## src/rtl/alu_if.sv

```systemverilog
// Operand/result bundle between the execute stage and the registered ALU.
// The master drives the operation and operands; the slave (the ALU)
// returns the registered result and condition flags.
interface alu_if #(
    parameter int bits = 16
);
    logic [2:0]      op;
    logic [bits-1:0] a;
    logic [bits-1:0] b;
    logic [bits-1:0] o;
    logic            c;
    logic            z;
    logic            v;
    logic            n;

    modport master (
        output op, a, b,
        input  o, c, z, v, n
    );

    modport slave (
        input  op, a, b,
        output o, c, z, v, n
    );
endinterface : alu_if

```

## src/rtl/alu.sv

```systemverilog
// Registered ALU for the v68k datapath.
// One operation per cycle: result and 68k-style C/Z/V/N flags are computed
// combinationally from op/a/b and captured on the next rising edge.
module alu #(
    parameter int bits = 16
) (
    input  logic  clk,
    input  logic  reset,
    alu_if.slave  bus
);
    localparam int MSB = bits - 1;

    typedef enum logic [2:0] {
        OP_ADD = 3'b000,
        OP_SUB = 3'b001,
        OP_AND = 3'b010,
        OP_OR  = 3'b011,
        OP_XOR = 3'b100,
        OP_NOT = 3'b101,
        OP_LSL = 3'b110,
        OP_LSR = 3'b111
    } op_e;

    op_e             w_op;
    logic [bits:0]   w_sum;   // a + b with carry out in the top bit
    logic [bits:0]   w_diff;  // a - b with borrow in the top bit
    logic [bits-1:0] w_res;
    logic            w_c;
    logic            w_v;

    logic [bits-1:0] r_o;
    logic            r_c;
    logic            r_z;
    logic            r_v;
    logic            r_n;

    assign w_op   = op_e'(bus.op);
    assign w_sum  = {1'b0, bus.a} + {1'b0, bus.b};
    assign w_diff = {1'b0, bus.a} - {1'b0, bus.b};

    // Result, carry/borrow and overflow for the selected operation.
    always_comb begin
        // NOTE: every output of this block gets a default first so no path
        // leaves it unassigned and no latch is inferred.
        w_res = '0;
        w_c   = 1'b0;
        w_v   = 1'b0;
        unique case (w_op)
            OP_ADD: begin
                w_res = w_sum[MSB:0];
                w_c   = w_sum[bits];
                // Same-sign operands whose sum changes sign.
                w_v   = (bus.a[MSB] == bus.b[MSB]) && (w_sum[MSB] != bus.a[MSB]);
            end
            OP_SUB: begin
                w_res = w_diff[MSB:0];
                // The wrapped top bit is 1 exactly when a < b unsigned.
                w_c   = w_diff[bits];
                // Opposite-sign operands whose difference leaves a's sign.
                w_v   = (bus.a[MSB] != bus.b[MSB]) && (w_diff[MSB] != bus.a[MSB]);
            end
            OP_AND: w_res = bus.a & bus.b;
            OP_OR:  w_res = bus.a | bus.b;
            OP_XOR: w_res = bus.a ^ bus.b;
            OP_NOT: w_res = ~bus.a;
            OP_LSL: begin
                w_res = {bus.a[MSB-1:0], 1'b0};
                w_c   = bus.a[MSB];
            end
            OP_LSR: begin
                w_res = {1'b0, bus.a[MSB:1]};
                w_c   = bus.a[0];
            end
            default: begin
                w_res = '0;
                w_c   = 1'b0;
                w_v   = 1'b0;
            end
        endcase
    end

    // Capture result and flags; synchronous reset takes priority.
    always_ff @(posedge clk) begin
        // NOTE: state registers use non-blocking assignments so every
        // register samples the pre-edge values regardless of statement order.
        if (reset) begin
            r_o <= '0;
            r_c <= 1'b0;
            r_z <= 1'b0;
            r_v <= 1'b0;
            r_n <= 1'b0;
        end else begin
            r_o <= w_res;
            r_c <= w_c;
            r_z <= (w_res == '0);
            r_v <= w_v;
            r_n <= w_res[MSB];
        end
    end

    assign bus.o = r_o;
    assign bus.c = r_c;
    assign bus.z = r_z;
    assign bus.v = r_v;
    assign bus.n = r_n;
endmodule : alu

```

## src/flat_wrapper.sv

```systemverilog
// flat-port wrapper written by rule: the top's interface ports become plain ports
module alu_flat 
#(
    parameter int bits = 16
)
  (clk, reset, bus_op, bus_a, bus_b, bus_o, bus_c, bus_z, bus_v, bus_n);
  alu_if #(.bits(bits)) bus_i ();
  input  logic clk;
  input  logic reset;
  input wire logic [$bits(bus_i.op)-1:0] bus_op;
  input wire logic [$bits(bus_i.a)-1:0] bus_a;
  input wire logic [$bits(bus_i.b)-1:0] bus_b;
  output wire logic [$bits(bus_i.o)-1:0] bus_o;
  output wire logic [$bits(bus_i.c)-1:0] bus_c;
  output wire logic [$bits(bus_i.z)-1:0] bus_z;
  output wire logic [$bits(bus_i.v)-1:0] bus_v;
  output wire logic [$bits(bus_i.n)-1:0] bus_n;
  assign bus_i.op = bus_op;
  assign bus_i.a = bus_a;
  assign bus_i.b = bus_b;
  assign bus_o = bus_i.o;
  assign bus_c = bus_i.c;
  assign bus_z = bus_i.z;
  assign bus_v = bus_i.v;
  assign bus_n = bus_i.n;
  alu #(.bits(bits)) u_core (.clk(clk), .reset(reset), .bus(bus_i));
endmodule
```

## config.mk

```make
export PLATFORM = ihp-sg13g2
export DESIGN_NAME = alu_flat
export DESIGN_NICKNAME = d
export VERILOG_FILES = /design/src/rtl/alu_if.sv /design/src/rtl/alu.sv /design/src/flat_wrapper.sv
export SDC_FILE = /design/constraint.sdc
export NUM_CORES = 1
export LEC_CHECK = 0
export ABC_AREA = 1
export ABC_CLOCK_PERIOD_IN_PS = 2500
export BUFFER_PORTS_ARGS = -buffer_cell sg13g2_buf_2
export CAP_MARGIN = 40
export CORE_MARGIN = 30
export CORE_UTILIZATION = 58
export DETAILED_ROUTE_END_ITERATION = 10
export PLACE_DENSITY = 0.85
export SYNTH_ARGS = -nofsm -noshare
export SYNTH_HDL_FRONTEND = slang
export SYNTH_SLANG_ARGS = --single-unit
```

## constraint.sdc

```tcl
create_clock -name clk -period 2.5 [get_ports clk]
set_input_delay 0.375 -clock clk [delete_from_list [all_inputs] [get_ports clk]]
set_output_delay 0.375 -clock clk [all_outputs]
set_load 0.005 [all_outputs]
```

==> results of run 1 <==
state kept, by name, indices dropped and copies added, names as in the netlist:
name	flops
u_core.bus.c	1
u_core.bus.z	1
u_core.bus.o	15
u_core.bus.n	1
u_core.bus.v	1
per-layer routing:
layer   part of all wire [%]  wire (microns)  up-vias
Metal1                     -               -     1669
Metal3                    41            4730      201
Metal5                  0.21              24        -
Metal4                   7.8             890        4
Metal2                    51            5780     1349
power groups by stage:
stage / Clock, W / Sequential, W / Combinational (W)
3_3_place_gp: 0 / 0.000448 / 0.000282
5_1_grt: 0.000148 / 0.000445 / 0.000347
6_report: 0.000133 / 0.000444 / 0.000314
2_1_floorplan: 0 / 0.000450 / 0.000185
4_1_cts: 0.000138 / 0.000444 / 0.000291
3_5_place_dp: 0 / 0.000448 / 0.000290
final timing paths:
check,startpoint,endpoint,slack [ps]
setup / recovery,bus_a[1],u_core.bus.z,110
hold / removal,reset,u_core.bus.o[12],340
worst max-delay path, delay by kind of cell:
| kind | cells | cell delay, ps |
|---|---|---|
| buf+inv | 2 | 130 |
| simple gates | 30 | 1810 |
| compound gates | 1 | 130 |
area by class of cell:
cell class                      count  share of cell area (%)
Inverter                           70                    7.06
Sequential cell                    19                    16.8
Timing Repair Buffer              111                    17.3
Multi-Input combinational cell    329                    55.0
Clock buffer                        5                    1.31
Tie cell                           19                    2.48
Clock inverter                      1                  0.0981
stage by stage:
step,instance area [sq um],setup slack [ps],hold WS [ps],total power [W]
CTS,5330,55.1,332,0.000873
finish,5550,108,340,0.000892
floorplan,4640,245,428,0.000634
global placement,5250,60.6,521,0.000730
global route,5550,-78.7,332,0.000939
detailed placement,5250,-125,524,0.000739
repair_timing:
item,CTS,global route
hold buffers,0,0
setup endpoints to repair,0,5
gates resized for setup,0,17
endpoints found under the hold margin,0,0
setup buffers,0,17
synth_stat cells, types with 4 or more instances:
library cell	count
inv_1	66
nand2_1	63
nor2_1	52
nand3_1	48
a21oi_1	30
a22oi_1	25
nand2_2	25
dfrbpq_1	19
o21ai_1	19
nand2b_1	16
buf_1	9
a221oi_1	8
and2_1	7
nand4_1	7
nor3_1	5
inv_2	4
nand3b_1	4
nor2b_1	4
cell families after synthesis:
family                    after synthesis  share of synthesized area, %
AOI/OAI and AO/OA                      84                          19.1
DFF                                    19                          20.6
buffers and inverters                  85                          12.6
other                                   1                         0.161
and+or+nand+nor                       241                          46.3
xor gates and xnor gates                4                          1.29
==> run_results.csv, run 1 <==
group,metric,value,unit
synth,ys_warn_count,1,
critical_path,cpMostUsedCell,"nand2_2",
timing,hold_viol,0,
timing,setup_tns,0,ps
route,final_antenna_net_count,0,
timing,period_needed,2390,ps
synth,synth.top_cell.area_share,20.6,%
place,placedCellCount,531,
synth,netlist_area,4510,sq um
critical_path,cp_slowest_cell,"o21ai_1",
power_and_ir_drop,power_frac_seq,49.8,%
grt,grt_use_metal4,0,%
synth,synth-seq-area-share,20.6,%
grt,grt_pass1_vias,2872,
timing,slew_violations,0,
cts,cts_tree,"built",
floorplanning,coreArea,7640,sq um
finish,regArea,931,sq um
grt,grt_pass1_wl,17200,microns
grt,grt_overflow,0,
floorplanning,die_y,148,microns
synth,synth_area_leaders,"dfrbpq_1 (21%), nand2_1 (10%), nand3_1 (9.6%)",
critical_path,cpPeakStageDelay,130,ps
critical_path,path_class,"in -> reg",
floorplanning,io_pins,57,
synth,syn_inst,434,
synth,synth-seq-cells,19,
synth,syn_area_per_cell,10.4,sq um
grt,grt_max_degree,9,
cts,numCtsBuffers,5,
floorplanning,dieArea,22000,sq um
cts,clkSlewWorstSetupHoldPaths,40,ps
floorplanning,tap_cells,0,
critical_path,arrival,2450,ps
place,dp_hpwl,9400,microns
power_and_ir_drop,power.density,161,nW/um^2
finish,synthToLayoutAreaGrowth,23.0,%
power_and_ir_drop,p_sw,0.000247,W
grt,grtUsagemetal2,17.0,%
synth,yosysTopAreaCell,"dfrbpq_1",
cts,clock_path_buffers,2,
place,gp_congestion,0.505,
grt,metal3_usage,9.96,%
grt,antenna_found_initial,0,
power_and_ir_drop,power.share.clock,14.9,%
cts,cts-root-buf,"buf_4",
place,io_buffers,56,
floorplanning,dieWidth,148,microns
power_and_ir_drop,p_int,0.000644,W
outcome,status,"finished, final reports clean",
route,drt_pass1_iterations,4,
finish,antenna_cells,0,
route,drt-vias-per-instance,5.82,
timing,tightest_slew,371,ps
route,avgRoutedWirePerCell,20.6,microns
finish,drive_above_1_share,20.6,%
min_path,hold_depth,2,
finish,nNetsFinal,592,
critical_path,cp-start-kind,"input pin",
power_and_ir_drop,netSwitchingFraction,27.7,%
route,drt_wl_total,11400,microns
route,drt_iter0_drc,299,
synth,ys.flop_type,"dfrbpq_1",
synth,synth.distinct_cells,31,
route,vias,3223,
timing,final-setup-viol-count,0,
finish,final_common_cell,"inv_1",
floorplanning,initial_utilization,59.1,%
finish,final_cells,554,
finish,multiInputGateArea,3050,sq um
finish,nFillCells,421,
cts,cts_sinks,19,
power_and_ir_drop,p_leak,155,nW
grt,grt_usage,6.55,%
finish,final_util,72.7,%
job,cap_violations,0,
timing,clock.fmax,418,MHz
grt,busiest_layer,"Metal2",
power_and_ir_drop,irDropWorstVdd,2.34,mV
power_and_ir_drop,power_frac_comb,35.2,%
min_path,hp-class,"in -> reg",
critical_path,worstPathRequired,2560,ps
timing,drv_fanout,0,
route,drt_drc_violations_left,0,
floorplanning,row_count,23,
timing,finalCritPeriodShare,95.7,%
critical_path,crit_fanout,5,
timing,rsz0062_at_grt,"true",
cts,htreeDepth,2,
critical_path,cp-end-kind,"flip-flop",
timing,slew_headroom,85.2,%
finish,mostFrequentLayoutCells,"inv_1 (65), nand2_1 (57), buf_2 (55)",
Note: power is estimated with default switching activity, not from simulation.
==> run 2: changes to the inputs <==
--- a/config.mk
+++ b/config.mk
@@ -9,10 +9,13 @@
 export ABC_CLOCK_PERIOD_IN_PS = 2500
 export BUFFER_PORTS_ARGS = -buffer_cell sg13g2_buf_2
 export CAP_MARGIN = 40
+export CELL_PAD_IN_SITES_DETAIL_PLACEMENT = 0
+export CELL_PAD_IN_SITES_GLOBAL_PLACEMENT = 1
 export CORE_MARGIN = 30
-export CORE_UTILIZATION = 58
+export CORE_UTILIZATION = 42
 export DETAILED_ROUTE_END_ITERATION = 10
 export PLACE_DENSITY = 0.85
+export RECOVER_POWER = 100
 export SYNTH_ARGS = -nofsm -noshare
 export SYNTH_HDL_FRONTEND = slang
 export SYNTH_SLANG_ARGS = --single-unit
==> run_results.csv, run 2 (same netlist as run 1, synthesis figures left out) <==
group,metric,value,unit
finish,synthToLayoutAreaGrowth,19.1,%
critical_path,cpMostUsedCell,"nand2_2",
grt,grt_overflow,0,
power_and_ir_drop,power.density,162,nW/um^2
floorplanning,io_pins,57,
critical_path,critPathTopFamily,"simple AND/OR/NAND/NOR gates",
grt,antenna_found_initial,0,
grt,grt_usage,5.53,%
critical_path,cp_slowest_cell,"o21ai_1",
route,vias,3016,
critical_path,arrival,2390,ps
grt,grt_pass1_vias,2974,
power_and_ir_drop,p_leak,326,nW
critical_path,cpPeakStageDelay,140,ps
route,top_layer_used,"Metal4",
floorplanning,initial_utilization,42.9,%
cts,cts_tree,"built",
route,metal3_length,4990,microns
critical_path,crit_fanout,4,
route,drt_wl_total,11300,microns
route,drt_iter0_drc,183,
outcome,status,"finished, final reports clean",
timing,hold_viol,0,
cts,clkSlewWorstSetupHoldPaths,40,ps
place,io_buffers,56,
critical_path,cp-end-kind,"flip-flop",
route,wl_metal2,5900,microns
timing,slew_violations,0,
floorplanning,coreArea,10500,sq um
finish,multiInputGateArea,3050,sq um
timing,period_needed,2330,ps
finish,final_util,51.0,%
floorplanning,dieWidth,164,microns
route,wl_metal4,412,microns
route,drt_pass1_iterations,4,
place,gp_congestion,0.499,
cts,clock_path_buffers,2,
place,placedCellCount,524,
timing,slew_headroom,87.1,%
critical_path,crit_buf_inv,3,
finish,regArea,931,sq um
timing,drv_fanout,0,
finish,mostFrequentLayoutCells,"inv_1 (66), buf_1 (62), nand2_1 (55)",
timing,setup_tns,0,ps
grt,grt_pass1_wl,17300,microns
critical_path,worstPathRequired,2560,ps
route,final_antenna_net_count,0,
route,avgRoutedWirePerCell,20.8,microns
finish,largest_register_ffs,15,
floorplanning,die_y,164,microns
critical_path,path_class,"in -> reg",
route,drt-vias-per-instance,5.56,
cts,numCtsBuffers,5,
finish,antenna_cells,0,
timing,final-setup-viol-count,0,
min_path,hp-class,"in -> reg",
cts,cts_sinks,19,
job,cap_violations,0,
finish,nNetsFinal,580,
power_and_ir_drop,irDropWorstVdd,7.61,mV
place,dp_hpwl,9460,microns
finish,nFillCells,730,
finish,final_common_cell,"inv_1",
floorplanning,tap_cells,0,
cts,holdBufCountCts,0,
grt,grt_max_degree,9,
timing,finalCritPeriodShare,93.1,%
floorplanning,row_count,27,
cts,htreeDepth,2,
timing,clock.fmax,430,MHz
route,drt_drc_violations_left,0,
finish,final_cells,542,
critical_path,cp-start-kind,"input pin",
floorplanning,dieArea,26800,sq um
finish,drive_above_1_share,17.3,%
timing,tightest_slew,324,ps
cts,cts-root-buf,"buf_4",
## run 2: cell count changes in the layout (fill, tap and decap cells not counted), sizes merged
cell	change
buf	-12
## run 2: metal layers
metal   vias to the layer above  GRT usage, %
Metal1                     1642             -
Metal2                     1313          13.4
Metal3                       61          8.92
Metal4                        0         0.323
Metal5                        -             0
## run 2: what timing repair did
item | 4_1_cts | 5_1_grt
endpoints found under the hold margin | 0 | 0
resized for setup | 0 | 13
setup buffers | 0 | 12
endpoints found under the setup margin | 0 | 5
## run 2: stage by stage
stage	hold slack (ps)	cell area (sq um)	power [W]	setup WS [ps]
6_report	349	5380	0.000869	173
5_1_grt	340	5380	0.000925	-33.5
4_1_cts	338	5280	0.000871	77.0
3_5_place_dp	538	5200	0.000732	-109
3_3_place_gp	537	5200	0.000729	-54.7
2_1_floorplan	428	4640	0.000634	245
## run 2: final timing paths
check / start / end / slack [ps] / depth (start not counted)
setup / recovery: bus_b[1] / u_core.bus.v / 170 / 33
hold / removal: reset / u_core.bus.o[12] / 350 / 2
## run 2: power by group
group          switching [W]  internal, W  total (W)
logic               0.000177     0.000113   0.000290
clock network      0.0000604    0.0000744   0.000135
registers         0.00000276     0.000441   0.000444
## run 2: area by class of cell
type,instances,area share (%)
Clock buffer,5,1.35
Clock inverter,1,0.101
Inverter,70,7.26
Multi-Input combinational cell,329,56.8
Sequential cell,19,17.3
Tie cell,19,2.56
Timing Repair Buffer,99,14.6
==> run 3: changes to the inputs <==
--- a/config.mk
+++ b/config.mk
@@ -5,16 +5,15 @@
 export SDC_FILE = /design/constraint.sdc
 export NUM_CORES = 1
 export LEC_CHECK = 0
-export ABC_AREA = 1
 export ABC_CLOCK_PERIOD_IN_PS = 2500
 export BUFFER_PORTS_ARGS = -buffer_cell sg13g2_buf_2
 export CAP_MARGIN = 40
 export CELL_PAD_IN_SITES_DETAIL_PLACEMENT = 0
 export CELL_PAD_IN_SITES_GLOBAL_PLACEMENT = 1
 export CORE_MARGIN = 30
-export CORE_UTILIZATION = 42
+export CORE_UTILIZATION = 46
 export DETAILED_ROUTE_END_ITERATION = 10
-export PLACE_DENSITY = 0.85
+export PLACE_DENSITY = 0.86
 export RECOVER_POWER = 100
 export SYNTH_ARGS = -nofsm -noshare
 export SYNTH_HDL_FRONTEND = slang
==> run_results.csv, run 3 <==
group,metric,value,unit
outcome,status,"finished, final reports clean",
synth,synth.top_cell.area_share,13.5,%
synth,synth-seq-cells,19,
min_path,min_from,"reset",
floorplanning,tap_cells,0,
synth,synth.most_common_cell,"nor2_1",
timing,rsz0062_at_grt,"false",
synth,synth_common_cells,"nor2_1 (80), o21ai_1 (71), nand2_1 (61), a21oi_1 (51)",
floorplanning,initial_utilization,46.9,%
grt,antenna_found_initial,0,
floorplanning,dieArea,33400,sq um
finish,regArea,931,sq um
floorplanning,coreArea,14700,sq um
floorplanning,io_pins,57,
job,cap_violations,0,
cts,holdBufCountCts,0,
floorplanning,dieWidth,183,microns
route,avgRoutedWirePerCell,25.2,microns
synth,syn_inst,619,
finish,final_common_cell,"buf_1",
floorplanning,die_y,183,microns
power_and_ir_drop,report.power.total,0.00106,W
critical_path,worstPathRequired,2570,ps
critical_path,crit_cells,12,
finish,antenna_cells,0,
power_and_ir_drop,power.density,144,nW/um^2
critical_path,cp-start-kind,"input pin",
critical_path,cpMostUsedCell,"and4_1",
min_path,hold_depth,2,
critical_path,critPathCapture,"u_core.bus.z",
route,drt_wl_total,18000,microns
timing,slew_violations,0,
critical_path,cp-end-kind,"flip-flop",
place,io_buffers,56,
grt,grt_pass1_vias,4499,
synth,synth_area_leaders,"dfrbpq_1 (13%), o21ai_1 (9.3%), nor2_1 (8.4%)",
synth,synth.distinct_cells,39,
timing,tightest_slew,337,ps
timing,setup_tns,0,ps
finish,largest_register_ffs,15,
timing,slew_headroom,86.6,%
route,vias,4800,
timing,timing.final.ws_setup,121,ps
grt,grt_pass1_wl,28200,microns
critical_path,critPathTopFamily,"compound AO/OA/AOI/OAI gates",
route,drt_iter0_drc,364,
synth,synth-seq-area-share,13.5,%
route,final_antenna_net_count,0,
cts,cts_sinks,19,
finish,nFillCells,996,
synth,ys_warn_count,1,
finish,nNetsFinal,753,
timing,finalCritPeriodShare,95.2,%
critical_path,critPathLaunch,"bus_b[0]",
cts,cts-root-buf,"buf_4",
finish,final_util,49.9,%
power_and_ir_drop,irDropWorstVdd,3.18,mV
grt,grt_usage,6.98,%
route,drt-vias-per-instance,6.71,
place,dp_hpwl,15200,microns
timing,final-setup-viol-count,0,
power_and_ir_drop,p_leak,471,nW
cts,cts_tree,"built",
cts,clkSlewWorstSetupHoldPaths,40,ps
timing,drv_fanout,0,
finish,mostFrequentLayoutCells,"buf_1 (95), nor2_1 (80), o21ai_1 (71)",
synth,ys.flop_type,"dfrbpq_1",
min_path,hp-class,"in -> reg",
route,drt_pass1_iterations,5,
critical_path,crit_buf_inv,1,
route,drt_drc_violations_left,0,
critical_path,path_class,"in -> reg",
floorplanning,row_count,32,
synth,netlist_area,6920,sq um
place,place_ws,-75.7,ps
cts,clock_path_buffers,2,
synth,syn_area_per_cell,11.2,sq um
critical_path,cp_slowest_cell,"a221oi_1",
critical_path,cpPeakStageDelay,250,ps
grt,grt_overflow,0,
critical_path,arrival,2440,ps
place,gp_congestion,0.520,
timing,clock.fmax,420,MHz
synth,yosysTopAreaCell,"dfrbpq_1",
cts,numCtsBuffers,5,
finish,drive_above_1_share,7.83,%
cts,htreeDepth,2,
critical_path,crit_fanout,7,
timing,period_needed,2380,ps
finish,multiInputGateArea,5030,sq um
finish,synthToLayoutAreaGrowth,6.43,%
timing,hold_viol,0,
critical_path,crit_chain,"buf_2 -> nand3_1 -> a221oi_1 -> o21ai_1 -> o21ai_1 -> a21oi_1 -> xnor2_1 -> a221oi_1 -> and4_1 -> and4_1 -> and4_1 -> and4_1",
grt,grt_max_degree,9,
==> run 3: cell types whose count changed in the layout (fill, tap and decap cells not counted), moves of 15 or more <==
cell and delta:
a21oi_1 +21, a221oi_1 +26, buf_1 +33, inv_1 -42, nand2_2 -30, nand3_1 -23, nor2_1 +30, nor2b_1 +15
o21ai_1 +52
==> run 3: layer usage <==
layer	GRT usage [%]	up-vias	routed length [microns]
Metal1	-	2370	-
Metal2	17.0	2200	8650
Metal3	11.5	226	8370
Metal4	0	4	991
Metal5	0	-	33
==> run 3: stage by stage <==
step	instances	hold WS [ps]	area (sq um)
after floorplan	637	493	7050
after global placement	708	531	7320
after detailed placement	708	529	7320
after CTS	714	334	7400
after global routing	715	328	7360
final	715	339	7360
==> run 3: cells by family after synthesis <==
kind of cell	count (synthesis)	synth area share, %
simple gates	286	36.1
compound gates	192	29.1
buf+inv	87	13.6
xor+xnor	24	5.04
flops	19	13.5
mux	10	2.65
other cells	1	0.105
==> run 3: layout make-up <==
class                           instances  area share, %
Timing Repair Buffer                  135           14.3
Clock inverter                          1         0.0739
Inverter                               24           1.80
Tie cell                               19           1.87
Multi-Input combinational cell        512           68.3
Sequential cell                        19           12.6
Clock buffer                            5          0.986
==> run 3: how the worst min path moves through the flow <==
| stage | endpoint | slack (ps) |
|---|---|---|
| 3_5_place_dp | u_core.bus.c | 530 |
| 5_1_grt | u_core.bus.c | 330 |
| 3_3_place_gp | u_core.bus.c | 530 |
| 2_1_floorplan | u_core.bus.o[13] | 490 |
| 4_1_cts | u_core.bus.c | 330 |
| 6_report | u_core.bus.c | 340 |
==> run 3: what timing repair did <==
| item | CTS | global route |
|---|---|---|
| gates resized for setup | 0 | 1 |
| setup endpoints to repair | 0 | 2 |
| setup buffers | 0 | 1 |
==> run 3: where the power goes <==
part           internal, W  total, W  switching, W
Combinational     0.000183  0.000481      0.000297
Clock            0.0000745  0.000138     0.0000631
Sequential        0.000441  0.000444    0.00000330
Total             0.000699   0.00106      0.000363
